`src/rtl/geri_sayac_pkg.sv`:
```
// Shared definitions for the geri_sayac countdown timer: state encoding and
// default widths used by the top and the prescaler.
package geri_sayac_pkg;

    localparam int DEF_N     = 5;
    localparam int DEF_PRE_W = 4;

    localparam logic [1:0] ST_IDLE = 2'd0;
    localparam logic [1:0] ST_RUN  = 2'd1;
    localparam logic [1:0] ST_HOLD = 2'd2;

    typedef enum logic [1:0] {
        IDLE = ST_IDLE,
        RUN  = ST_RUN,
        HOLD = ST_HOLD
    } state_t;

    // True for the states in which a countdown is in progress.
    function automatic logic is_active(input state_t st);
        return (st == RUN) || (st == HOLD);
    endfunction

endpackage

```
`src/rtl/geri_sayac_prescaler.sv`:
```
// Tick divider: one tick every limit+1 enabled cycles. The limit is latched
// on load so later changes on the input do not disturb a run in progress.
module geri_sayac_prescaler
    import geri_sayac_pkg::*;
#(
    parameter int PRE_W = DEF_PRE_W
) (
    input  logic             clk,
    input  logic             rst,
    input  logic             load,
    input  logic [PRE_W-1:0] limit,
    input  logic             en,
    input  logic             clr,
    output logic             tick
);

    logic [PRE_W-1:0] cnt_r;
    logic [PRE_W-1:0] lim_r;

    // Phase counter and latched limit; a disabled cycle leaves the phase intact
    // so a paused run resumes exactly where it stopped.
    always_ff @(posedge clk or posedge rst) begin
        if (rst) begin
            cnt_r <= {PRE_W{1'b0}};
            lim_r <= {PRE_W{1'b0}};
        end else if (load) begin
            cnt_r <= {PRE_W{1'b0}};
            lim_r <= limit;
        end else if (clr) begin
            cnt_r <= {PRE_W{1'b0}};
        end else if (en) begin
            if (cnt_r == lim_r) begin
                cnt_r <= {PRE_W{1'b0}};
            end else begin
                cnt_r <= cnt_r + {{(PRE_W-1){1'b0}}, 1'b1};
            end
        end else begin
            cnt_r <= cnt_r;
        end
    end

    // Tick is combinational so the count decrements on the same edge the phase wraps.
    always_comb begin
        tick = en && (cnt_r == lim_r);
    end

endmodule

```
`src/rtl/geri_sayac.sv`:
```
// Loadable down-counter with prescaler, pause, abort and optional auto-reload.
// Emits a one-cycle done pulse when the count expires.
module geri_sayac
    import geri_sayac_pkg::*;
#(
    parameter int N     = DEF_N,
    parameter int PRE_W = DEF_PRE_W
) (
    input  logic             clk,
    input  logic             rst,
    input  logic [N-1:0]     load_val,
    input  logic [PRE_W-1:0] prescale,
    input  logic             start,
    input  logic             pause,
    input  logic             abort,
    input  logic             reload,
    output logic [N-1:0]     count,
    output logic             busy,
    output logic             done
);

    localparam logic [N-1:0] ZERO = {N{1'b0}};
    localparam logic [N-1:0] ONE  = {{(N-1){1'b0}}, 1'b1};

    state_t       state_r, state_s;
    logic [N-1:0] count_r, count_s;
    logic         busy_r;
    logic         done_r, done_s;
    logic         pre_load_s, pre_en_s, pre_clr_s, tick_s;

    geri_sayac_prescaler #(
        .PRE_W (PRE_W)
    ) u_pre (
        .clk   (clk),
        .rst   (rst),
        .load  (pre_load_s),
        .limit (prescale),
        .en    (pre_en_s),
        .clr   (pre_clr_s),
        .tick  (tick_s)
    );

    // Next-state, next-count and prescaler control; abort beats pause beats counting.
    always_comb begin
        state_s    = state_r;
        count_s    = count_r;
        done_s     = 1'b0;
        pre_load_s = 1'b0;
        pre_en_s   = 1'b0;
        pre_clr_s  = 1'b0;
        case (state_r)
            IDLE: begin
                if (start) begin
                    if (load_val != ZERO) begin
                        count_s    = load_val;
                        pre_load_s = 1'b1;
                        state_s    = RUN;
                    end else begin
                        count_s = ZERO;
                        done_s  = 1'b1;
                    end
                end else begin
                    count_s = count_r;
                end
            end
            RUN, HOLD: begin
                if (abort) begin
                    pre_clr_s = 1'b1;
                    state_s   = IDLE;
                end else if (pause) begin
                    state_s = HOLD;
                end else begin
                    // A HOLD cycle with pause released counts as a normal run cycle.
                    state_s  = RUN;
                    pre_en_s = 1'b1;
                    if (tick_s) begin
                        if (count_r == ONE) begin
                            done_s = 1'b1;
                            if (reload && (load_val != ZERO)) begin
                                count_s = load_val;
                            end else begin
                                count_s = ZERO;
                                state_s = IDLE;
                            end
                        end else begin
                            count_s = count_r - ONE;
                        end
                    end else begin
                        count_s = count_r;
                    end
                end
            end
            default: begin
                state_s = IDLE;
                count_s = ZERO;
            end
        endcase
    end

    // State, count and output registers.
    always_ff @(posedge clk or posedge rst) begin
        if (rst) begin
            state_r <= IDLE;
            count_r <= ZERO;
            busy_r  <= 1'b0;
            done_r  <= 1'b0;
        end else begin
            state_r <= state_s;
            count_r <= count_s;
            busy_r  <= is_active(state_s);
            done_r  <= done_s;
        end
    end

    assign count = count_r;
    assign busy  = busy_r;
    assign done  = done_r;

endmodule

```
`config.mk`:
```
export PLATFORM = asap7
export DESIGN_NAME = geri_sayac
export DESIGN_NICKNAME = d
export VERILOG_FILES = /design/src/rtl/geri_sayac_pkg.sv /design/src/rtl/geri_sayac_prescaler.sv /design/src/rtl/geri_sayac.sv
export SDC_FILE = /design/constraint.sdc
export NUM_CORES = 1
export LEC_CHECK = 0
export ABC_AREA = 1
export BUFFER_PORTS_ARGS = -buffer_cell BUFx2_ASAP7_75t_R
export CAP_MARGIN = 20
export CORE_ASPECT_RATIO = 1.2
export CORE_UTILIZATION = 51
export CORNER = BC
export DETAILED_ROUTE_END_ITERATION = 12
export HOLD_SLACK_MARGIN = 10.0
export PLACE_DENSITY = 0.84
export SYNTH_ARGS = -nofsm -noshare
export SYNTH_HDL_FRONTEND = slang
export SYNTH_SLANG_ARGS = --single-unit
```
`constraint.sdc`:
```
# times in ps, capacitances in fF
create_clock -name clk -period 160 [get_ports clk]
set_clock_uncertainty 20 [all_clocks]
set_input_delay 32 -clock clk [delete_from_list [all_inputs] [get_ports clk]]
set_output_delay 32 -clock clk [all_outputs]
set_load 5 [all_outputs]
```
==> results of run 1 <==
-- path summary, 6_finish.rpt --
kind	startpoint	to	slack (ps)
max	state_r[1]	u_pre.cnt_r[3]	-27
min	rst	count[4]	11
max reg2reg	state_r[1]	u_pre.cnt_r[3]	-27
min reg2reg	u_pre.cnt_r[0]	u_pre.cnt_r[0]	40
max in group asynchronous	rst	count[0]	88
min in group clk	abort	state_r[1]	14
-- metal layers --
layer	vias up	GRT usage	wire length (um)
M7	-	0	0
M3	67	0.180	227
M5	0	0.0252	13
M2	845	0.147	126
M1	617	-	-
M4	13	0.0195	28
M6	0	0	0
-- kinds of logic after synthesis --
family / share of synthesized area
simple gates: 0.303
xor+xnor: 0.0780
flops: 0.345
buf+inv: 0.0913
other cells: 0.00234
compound gates: 0.181
-- tightest hold or removal path, stage by stage --
cell   delay [ps]
BUFx2          10
BUFx2          12
INVx1          41
-- report_power, final --
part	leakage [nW]	total (W)	switching, W	internal, W
logic	14.8	0.000958	0.000451	0.000507
registers	1.92	0.000258	0.0000423	0.000216
clock network	0.359	0.000120	0.0000528	0.0000675
-- repair_timing --
action / CTS / global route
gates resized for setup: 25 / 1
pin swaps: 9 / 4
setup endpoints to repair: 21 / 21
endpoints found under the hold margin: 28 / 0
hold buffers: 17 / 0
setup buffers: 16 / 2
-- registers in the layout, summed over array words and instances, names as in the netlist --
signal and cells:
busy 1, u_pre.lim_r 4, state_r 2, done 1, count 5, u_pre.cnt_r 4
-- Yosys cell counts (2+ instances only) --
cell	number	share of area
AND2x2	5	0.023
AND2x4	2	0.016
AND3x1	3	0.014
AOI21x1	8	0.050
BUFx6f	2	0.016
DFFASRHQNx1	17	0.34
INVx1	21	0.049
INVx2	4	0.012
NAND2x1	16	0.075
NAND2x2	5	0.039
NAND3x1	8	0.069
NOR2x1	8	0.037
NOR3x1	2	0.017
OA21x2	7	0.038
OAI21x1	10	0.062
XNOR2x2	4	0.034
XOR2x2	4	0.034
-- per-stage QoR --
stage          setup TNS, ps  std cells  area (um2)
6_report                -385        290        28.9
5_1_grt                 -472        290        28.9
4_1_cts                 -366        288        28.7
3_5_place_dp            -318        251        24.9
3_3_place_gp            -293        251        24.9
2_1_floorplan           -275        151        19.4
-- layout make-up --
cell class	instances	area (um2)
clock buffer	4	0.452
fill	127	6.44
inverter	25	1.21
multi-input combinational	89	10.7
sequential	17	6.44
tap	48	1.40
tie	17	0.744
timing repair buffer	90	7.92
==> impl_summary.txt, run 1 <==
----------------------------------------------------
[CTS]
  Root cell of the clock tree ... BUFx2
  CTS clk-pin slew, worst paths ... around 23 ps
  Cts bufs inserted ... 3
  Count of clock tree sinks ... 17
  Insertion delay of the later-clocked pin in the worst-skew pair ... around 33 ps
  CTS tree ... built
  Deepest clock path buffer count ... 2
  Deepest level of the CTS H-tree ... 1

[Min path]
  Class of the tightest hold or removal check ... in -> async

[Place]
  Port Buf Inserts ... 21
  Worst setup timing slack at the placement stage ... -26.5 ps
  Placer Congestion ... roughly 0.5
  DP Wirelength ... roughly 280 um

[Timing]
  Final number of hold-violating endpoints ... 0
  Max-slew headroom ... 0.662
  Final setup violating endpoints ... 21
  FMAX ... 5.35 GHz
  Measured slew at the worst slew-check pin ... between 100 and 150 ps
  Setup slack of the critical path after layout ... -26.9 ps
  Setup repair after global routing missed its margin ... yes
  Final Max Slew Viols ... 0
  Time the final worst path needs with I/O delays and setup ... ~190 ps
  Hold slack final ... 11.5 ps
  Share of the clock period used by the worst path after layout ... 1.17

[Die]
  Number of placed I/O pins ... 22
  Core region area ... between 30 and 40 um2
  Y dimension of the die ... ~8.6 um
  Initial Utilization ... 0.529
  Die area ... roughly 65 um2
  Row cnt ... 24
  Chip width ... 7.53 um

[Drt]
  Initial drt markers ... 14
  Post-DRT Antenna Nets ... 0
  Final WL ... 395 um
  Router iterations before antenna repair ... 2
  Number of remaining DRC errors ... 0
  Detailed-route wire length per cell ... approximately 1.4 um
  Via total after detailed routing ... 1542
  Mean number of vias per cell ... ~5.3

[Power and ir drop]
  Leak pwr ... 17.0 nW
  Ratio of total power to cell area ... roughly 46000 nW/um2
  Overall Power ... between 0.001 and 0.0015 W
  Worst vdd rail ir drop ... 0.0236 V

[Outcome]
  Outcome ... finished, violations left
  Failing checks ... setup timing

[Critical path]
  R2R depth ... 6
  Standard cell with the maximum stage delay on the critical path ... DFFASRHQNx1
  Critical path buffers and inverters ... 1
  Cell type group with the largest total delay on the critical path ... flip-flops
  Setup crit start kind ... flip-flop
  Type of the worst setup path ... reg -> reg
  Top fanout value on the critical path ... 6
  Worst endpoint required time ... ~160 ps
  Worst path arrival time ... 188 ps
  Sort of element at the end of the critical path ... flip-flop
  Chain of cells forming the critical path ... XOR2x2, AND2x4, AOI21x1, BUFx6f, NAND3x1, OAI21x1
  Depth of the critical timing path with buffers and inverters included ... 6
  Slowest stage delay, CP ... approximately 50 ps

[Finish]
  Most common library cell in the layout ignoring fill and taps ... BUFx3
  Post-layout net count ... around 260
  Leading cell types in the layout, fill and taps excluded ... BUFx3, BUFx2, INVx1
  Share of the core filled with cells in the final layout ... 0.818
  Area growth from synthesis to layout ... 54.6%
  Ant diodes ... 0
  Ratio of cells with drive above 1 in the final layout ... 0.558

[Logic synthesis]
  Number of distinct library cell variants in the gate-level netlist after synthesis ... 26
  Cells after synthesis ... 135
  Post-Synthesis Cell Area ... 18.7 um2
  Average footprint of a synthesized cell ... ~0.14 um2
  Share of the yosys chip area belonging to registers ... 0.345
  Ys flop type ... DFFASRHQNx1
  Number of synthesized register bits ... 17
  Async set-reset flop share out of synthesis ... 1.00
  Warnings, synthesis ... 1

[GRT]
  Global-route wire length before repair ... approximately 660 um
  Final global-route overflow total ... 0
  Vias in the first global route ... between 1.5k and 2k
  Pin count of the biggest net entering global routing ... 18
  GRT Util Overall ... 0.0777

[Job]
  Number of violations of the max-capacitance limit ... 0

----------------------------------------------------
Note: power is estimated with default switching activity, not from simulation.
==> inputs of run 2 (changes only) <==
--- a/config.mk
+++ b/config.mk
@@ -8,12 +8,15 @@
 export ABC_AREA = 1
 export BUFFER_PORTS_ARGS = -buffer_cell BUFx2_ASAP7_75t_R
 export CAP_MARGIN = 20
+export CELL_PAD_IN_SITES_DETAIL_PLACEMENT = 1
+export CELL_PAD_IN_SITES_GLOBAL_PLACEMENT = 1
 export CORE_ASPECT_RATIO = 1.2
-export CORE_UTILIZATION = 51
+export CORE_UTILIZATION = 42
 export CORNER = BC
+export CTS_BUF_LIST = BUFx4_ASAP7_75t_R BUFx8_ASAP7_75t_R
 export DETAILED_ROUTE_END_ITERATION = 12
 export HOLD_SLACK_MARGIN = 10.0
-export PLACE_DENSITY = 0.84
+export PLACE_DENSITY = 0.86
 export SYNTH_ARGS = -nofsm -noshare
 export SYNTH_HDL_FRONTEND = slang
 export SYNTH_SLANG_ARGS = --single-unit
==> impl_summary.txt, run 2 (same netlist as run 1, synthesis figures left out) <==
----------------------------------------------------
[Outcome]
  Outcome ... finished, violations left
  Failing checks ... setup timing

[Timing]
  Time the final worst path needs with I/O delays and setup ... 190 ps (+2.76 ps)
  Max-slew headroom ... 0.662 (about the same)
  Final setup violating endpoints ... 22 (+4.8%)
  Measured slew at the worst slew-check pin ... 108 ps (-0.0582 ps)
  FMAX ... 5.27 GHz (-1.5%)
  Hold slack final ... 10.4 ps (-1.13 ps)
  Post-Route Setup TNS ... -449 ps (-63.6 ps)
  Share of the clock period used by the worst path after layout ... 1.19 (+0.0173)
  Setup slack of the critical path after layout ... -29.7 ps (-2.76 ps)
  Final Max Slew Viols ... 0 (unchanged)
  Setup repair after global routing missed its margin ... yes
  Final number of hold-violating endpoints ... 0 (unchanged)

[Place]
  DP Wirelength ... 340 um (+20%)
  Placer Congestion ... 0.495 (+0.55%)
  Port Buf Inserts ... 21 (unchanged)
  Placed cell count ... 256 (+2.0%)

[Drt]
  Post-DRT Antenna Nets ... 0 (unchanged)
  Number of remaining DRC errors ... 0 (unchanged)
  Router iterations before antenna repair ... 3 (+1)
  Top metal layer carrying routed signals ... M5
  Initial drt markers ... 19 (+5)
  Detailed-route wire length per cell ... 1.98 um (+45%)
  Mean number of vias per cell ... 5.53 (+4.1%)
  Via total after detailed routing ... 1671 (+8.4%)
  Detailed-routing wirelength on M2 ... 182 um (+44%)
  M4 routed WL ... 41 um (+46%)
  Final WL ... 597 um (+51%)
  M3 wire length ... 356 um (+57%)

[Power and ir drop]
  Worst vdd rail ir drop ... 0.00684 V (-71%)
  Power share of the combinational group ... 0.732 (+0.015)
  Cell internal pwr ... 0.000790 W (about the same)
  Sequential share of power ... 0.191 (-0.002)
  Switching power summed over all nets ... 0.000577 W (+5.8%)
  Overall Power ... 0.00137 W (+2.3%)
  Leak pwr ... 17.9 nW (+5.0%)
  Part of the total power dissipated in the clock network ... 0.077 (-0.013)
  Ratio of total power to cell area ... 45800 nW/um2 (-0.88%)
  Switching part of the total ... 0.422 (+0.0139)

[Die]
  Initial Utilization ... 0.440 (-0.0886)
  Number of placed I/O pins ... 22 (unchanged)
  Y dimension of the die ... 9.31 um (+7.8%)
  Core region area ... 42.5 um2 (+20%)
  Row cnt ... 26 (+8.3%)
  Die area ... 75.3 um2 (+16%)
  Chip width ... 8.09 um (+7.5%)

[CTS]
  CTS tree ... built
  Count of clock tree sinks ... 17 (unchanged)
  Insertion delay of the later-clocked pin in the worst-skew pair ... 39 ps (+6 ps)
  Deepest clock path buffer count ... 2 (unchanged)
  Root cell of the clock tree ... BUFx4
  Deepest level of the CTS H-tree ... 1 (unchanged)
  Cts bufs inserted ... 3 (unchanged)
  CTS clk-pin slew, worst paths ... 17 ps (-6 ps)

[Critical path]
  Type of the worst setup path ... reg -> reg
  Standard cell with the maximum stage delay on the critical path ... DFFASRHQNx1
  Worst endpoint required time ... 166 ps (+5 ps)
  Setup crit start kind ... flip-flop
  Sort of element at the end of the critical path ... flip-flop
  Worst path arrival time ... 195 ps (+7 ps)
  Chain of cells forming the critical path ... XOR2x2, NAND3x1, INVx2, AOI21x1, BUFx6f, NAND2x2, OAI21x1
  Top fanout value on the critical path ... 7 (+1)
  R2R depth ... 7 (+1)
  Slowest stage delay, CP ... 46 ps (-4 ps)

[Finish]
  Ratio of cells with drive above 1 in the final layout ... 0.576 (+0.0181)
  Number of standard cells in the final layout excluding fillers ... 302 (+4.1%)
  Post-layout net count ... 266 (+3.1%)
  Ant diodes ... 0 (unchanged)
  Area growth from synthesis to layout ... 59.6%
  Most common library cell in the layout ignoring fill and taps ... BUFx3
  Leading cell types in the layout, fill and taps excluded ... BUFx3, BUFx2, INVx1, DFFASRHQNx1, TIEHIx1
  Flip-flop count of the largest register, all copies and words added ... 5 (unchanged)

[Min path]
  Class of the tightest hold or removal check ... in -> reg
  Cell depth of the worst min-delay path ... 4

[GRT]
  Pin count of the biggest net entering global routing ... 18 (unchanged)
  Global-route wire length before repair ... 895 um (+36%)
  Vias in the first global route ... 1706 (+9.6%)
  Final global-route overflow total ... 0 (unchanged)
  GRT Util Overall ... 0.0986 (+0.0209)

[Job]
  Number of violations of the max-capacitance limit ... 0 (unchanged)

----------------------------------------------------
==> run 2: changes by cell type in the layout (fill, tap and decap cells not counted), sizes merged <==
cell	change
BUF	+7
INV	+1
==> run 2: worst paths after layout <==
kind	start	endpoint	slack, ps
max in group asynchronous	rst	count[0]	81
hold reg to reg	u_pre.cnt_r[0]	u_pre.cnt_r[0]	40
setup / recovery	state_r[1]	count[0]	-30
setup reg to reg	state_r[1]	count[0]	-30
min in group asynchronous	rst	busy	21
hold / removal	prescale[2]	u_pre.lim_r[2]	10
==> run 2: routing by layer <==
| layer | global-route usage | vias up |
|---|---|---|
| M7 | 0 | - |
| M6 | 0 | 0 |
| M5 | 0.0262 | 0 |
| M4 | 0.0168 | 12 |
| M3 | 0.255 | 82 |
| M2 | 0.169 | 946 |
| M1 | - | 631 |
==> run 2: layout make-up <==
| cell class | instances | area, um2 |
|---|---|---|
| fill | 346 | 12.6 |
| multi-input combinational | 89 | 10.8 |
| timing repair buffer | 98 | 8.76 |
| sequential | 17 | 6.44 |
| tap | 52 | 1.52 |
| inverter | 25 | 1.24 |
| tie | 17 | 0.744 |
| clock buffer | 3 | 0.306 |
| clock inverter | 1 | 0.0583 |
==> run 2: repair_timing <==
action | CTS | global route
endpoints found under the setup margin | 21 | 23
endpoints found under the hold margin | 28 | 0
hold buffers | 21 | 0
pin swaps | 11 | 2
gates cloned | 0 | 0
setup buffers | 16 | 5
gates resized for setup | 26 | 5
==> run 2: power groups by stage <==
stage	Combinational (W)	Clock [W]	Sequential, W
2_1_floorplan	0.000544	0	0.000272
3_3_place_gp	0.000737	0	0.000271
3_5_place_dp	0.000752	0	0.000273
4_1_cts	0.000944	0.000103	0.000259
5_1_grt	0.00103	0.000111	0.000264
6_report	0.00100	0.000105	0.000261
==> run 2: metrics by stage <==
stage	area [um2]	setup WS (ps)	utilization
detailed placement	25.1	-25.3	0.592
CTS	29.3	-26.4	0.690
global placement	25.1	-22.9	0.592
global route	29.8	-33.4	0.703
finish	29.8	-29.7	0.703
floorplan	19.4	-27.5	-
==> run 2: critical path: cells and delay by family, from the launching register on <==
kind            cells  cell delay [ps]
buf+inv             2               28
xor+xnor            1               32
simple gates        2               26
flops               1               46
compound gates      2               20
==> inputs of run 3 (changes only) <==
--- a/config.mk
+++ b/config.mk
@@ -11,12 +11,12 @@
 export CELL_PAD_IN_SITES_DETAIL_PLACEMENT = 1
 export CELL_PAD_IN_SITES_GLOBAL_PLACEMENT = 1
 export CORE_ASPECT_RATIO = 1.2
-export CORE_UTILIZATION = 42
+export CORE_UTILIZATION = 50
 export CORNER = BC
 export CTS_BUF_LIST = BUFx4_ASAP7_75t_R BUFx8_ASAP7_75t_R
 export DETAILED_ROUTE_END_ITERATION = 12
 export HOLD_SLACK_MARGIN = 10.0
-export PLACE_DENSITY = 0.86
+export PLACE_DENSITY = 0.95
 export SYNTH_ARGS = -nofsm -noshare
 export SYNTH_HDL_FRONTEND = slang
 export SYNTH_SLANG_ARGS = --single-unit
==> constraint.sdc (replaced) <==
# times in ps, capacitances in fF
create_clock -name clk -period 224 [get_ports clk]
set_clock_uncertainty 20 [all_clocks]
set_input_delay 44.8 -clock clk [delete_from_list [all_inputs] [get_ports clk]]
set_output_delay 44.8 -clock clk [all_outputs]
set_load 5 [all_outputs]
==> impl_summary.txt, run 3 (same netlist as run 1, synthesis figures left out) <==
----------------------------------------------------
[Outcome]
  Outcome ... completed

[Critical path]
  R2R depth ... 5 (-2)
  Slack of the worst reg-to-reg path ... 13 ps (+43 ps)
  Worst path arrival time ... 217 ps (+22 ps)
  Worst endpoint required time ... 230 ps (+65 ps)
  Setup crit start kind ... flip-flop
  Type of the worst setup path ... reg -> reg
  Slowest stage delay, CP ... 53 ps (+7 ps)
  Sort of element at the end of the critical path ... flip-flop
  Chain of cells forming the critical path ... XOR2x2, AND2x4, AOI21x1, AND2x4, OAI21x1
  Most repeated library cell on the critical path ... AND2x4
  Worst reg2reg path startpoint ... state_r[1]
  Reg2Reg Capture Point ... u_pre.cnt_r[2]
  Top fanout value on the critical path ... 9 (+2)
  Standard cell with the maximum stage delay on the critical path ... DFFASRHQNx1

[Timing]
  FMAX ... 4.74 GHz (-10%)
  Setup slack of the critical path after layout ... 13.2 ps (+42.9 ps)
  Share of the clock period used by the worst path after layout ... 0.941 (-0.245)
  Hold slack final ... 9.47 ps (-0.884 ps)
  Final Max Slew Viols ... 0 (unchanged)
  Measured slew at the worst slew-check pin ... 111 ps (+2.30 ps)
  Final number of hold-violating endpoints ... 0 (unchanged)
  Post-Route Setup TNS ... 0 ps (+449 ps)
  Setup repair after global routing missed its margin ... no
  Time the final worst path needs with I/O delays and setup ... 211 ps (+21.1 ps)
  Final setup violating endpoints ... 0 (-100%)
  Max-slew headroom ... 0.655 (-0.00718)

[CTS]
  Cts bufs inserted ... 3 (unchanged)
  CTS clk-pin slew, worst paths ... 17 ps (about the same)
  Insertion delay of the later-clocked pin in the worst-skew pair ... 39 ps (about the same)
  Deepest clock path buffer count ... 2 (unchanged)
  Count of clock tree sinks ... 17 (unchanged)
  Root cell of the clock tree ... BUFx4
  Number of setup buffers added after CTS ... 0 (-16)
  CTS tree ... built
  Deepest level of the CTS H-tree ... 1 (unchanged)

[Power and ir drop]
  Worst vdd rail ir drop ... 0.00774 V (+13%)
  Leak pwr ... 11.7 nW (-35%)
  Overall Power ... 0.000705 W (-48%)
  Ratio of total power to cell area ... 30600 nW/um2 (-33%)

[Finish]
  Area growth from synthesis to layout ... 23.2%
  Most common library cell in the layout ignoring fill and taps ... BUFx2
  Share of the core filled with cells in the final layout ... 0.645 (-0.0576)
  Filler instances ... 281 (-19%)
  Post-layout net count ... 200 (-25%)
  Ant diodes ... 0 (unchanged)
  Ratio of cells with drive above 1 in the final layout ... 0.380 (-0.196)
  Flip-flop count of the largest register, all copies and words added ... 5 (unchanged)
  Leading cell types in the layout, fill and taps excluded ... BUFx2, INVx1, DFFASRHQNx1, TIEHIx1, NAND2x1

[Die]
  Number of placed I/O pins ... 22 (unchanged)
  Core region area ... 35.7 um2 (-16%)
  Y dimension of the die ... 8.70 um (-6.6%)
  Die area ... 65.9 um2 (-12%)
  Initial Utilization ... 0.524 (+0.0834)
  Chip width ... 7.58 um (-6.3%)
  Row cnt ... 24 (-7.7%)

[Drt]
  Post-DRT Antenna Nets ... 0 (unchanged)
  Detailed-routing wirelength on M2 ... 124 um (-32%)
  M4 routed WL ... 15 um (-63%)
  Initial drt markers ... 7 (-12)
  Mean number of vias per cell ... 5.31 (-4.0%)
  Number of remaining DRC errors ... 0 (unchanged)
  Router iterations before antenna repair ... 2 (-1)
  M3 wire length ... 198 um (-44%)
  Detailed-route wire length per cell ... 1.52 um (-23%)
  Top metal layer carrying routed signals ... M5
  Final WL ... 353 um (-41%)
  Via total after detailed routing ... 1232 (-26%)

[Job]
  Number of violations of the max-capacitance limit ... 0 (unchanged)

[GRT]
  Vias in the first global route ... 1314 (-23%)
  Final global-route overflow total ... 0 (unchanged)
  Global-route wire length before repair ... 571 um (-36%)
  GRT Util Overall ... 0.0677 (-0.0308)
  Pin count of the biggest net entering global routing ... 18 (unchanged)

[Place]
  Worst setup timing slack at the placement stage ... 14.9 ps (+40.1 ps)
  DP Wirelength ... 287 um (-16%)
  Placer Congestion ... 0.496 (+0.34%)
  Port Buf Inserts ... 21 (unchanged)

[Min path]
  Class of the tightest hold or removal check ... in -> async

----------------------------------------------------
[run 3: cell types whose count changed in the layout (fill, tap and decap cells not counted), sizes merged]
cell  delta
BUF     -66
[run 3: routing by layer]
metal	track usage	up-vias
M7	0	-
M4	0.0156	17
M1	-	500
M5	0.0287	0
M2	0.128	676
M3	0.154	39
M6	0	0
[run 3: cell type report]
| cell class | instances | area (um2) | share of cell area |
|---|---|---|---|
| Clock buffer | 3 | 0.306 | 0.0133 |
| Inverter | 25 | 1.15 | 0.0500 |
| Tie cell | 17 | 0.744 | 0.0323 |
| Multi-Input combinational cell | 89 | 10.5 | 0.456 |
| Sequential cell | 17 | 6.44 | 0.280 |
| Tap cell | 48 | 1.40 | 0.0608 |
| Clock inverter | 1 | 0.0583 | 0.00253 |
| Timing Repair Buffer | 32 | 2.42 | 0.105 |
[run 3: critical path, delay by kind of cell (launching register included)]
family           cells  cell delay (ps)
flip-flops           1               53
AND/OR/NAND/NOR      2               46
AO/OA/AOI/OAI        2               35
XOR/XNOR             1               40
[run 3: worst max path at each step]
stage / cells after the start / from / to
floorplan: 6 / state_r[1] / u_pre.cnt_r[2]
global placement: 5 / state_r[1] / u_pre.cnt_r[2]
detailed placement: 5 / state_r[1] / u_pre.cnt_r[2]
CTS: 5 / state_r[1] / u_pre.cnt_r[2]
global route: 5 / state_r[1] / u_pre.cnt_r[3]
finish: 5 / state_r[1] / u_pre.cnt_r[2]
[run 3: stage by stage]
step / cells / cell area, um2
2_1_floorplan: 151 / 19.4
3_3_place_gp: 219 / 22.0
3_5_place_dp: 219 / 22.0
4_1_cts: 232 / 23.0
5_1_grt: 232 / 23.0
6_report: 232 / 23.0
[run 3: report_power, final]
group	switching [W]	internal [W]
logic	0.000246	0.000187
registers	0.0000438	0.000155
clock network	0.0000395	0.0000336
total	0.000329	0.000376
[run 3: what timing repair did]
action                                 4_1_cts  5_1_grt
endpoints found under the hold margin        8        0
gates resized for setup                      0        0
hold buffers                                 9        0
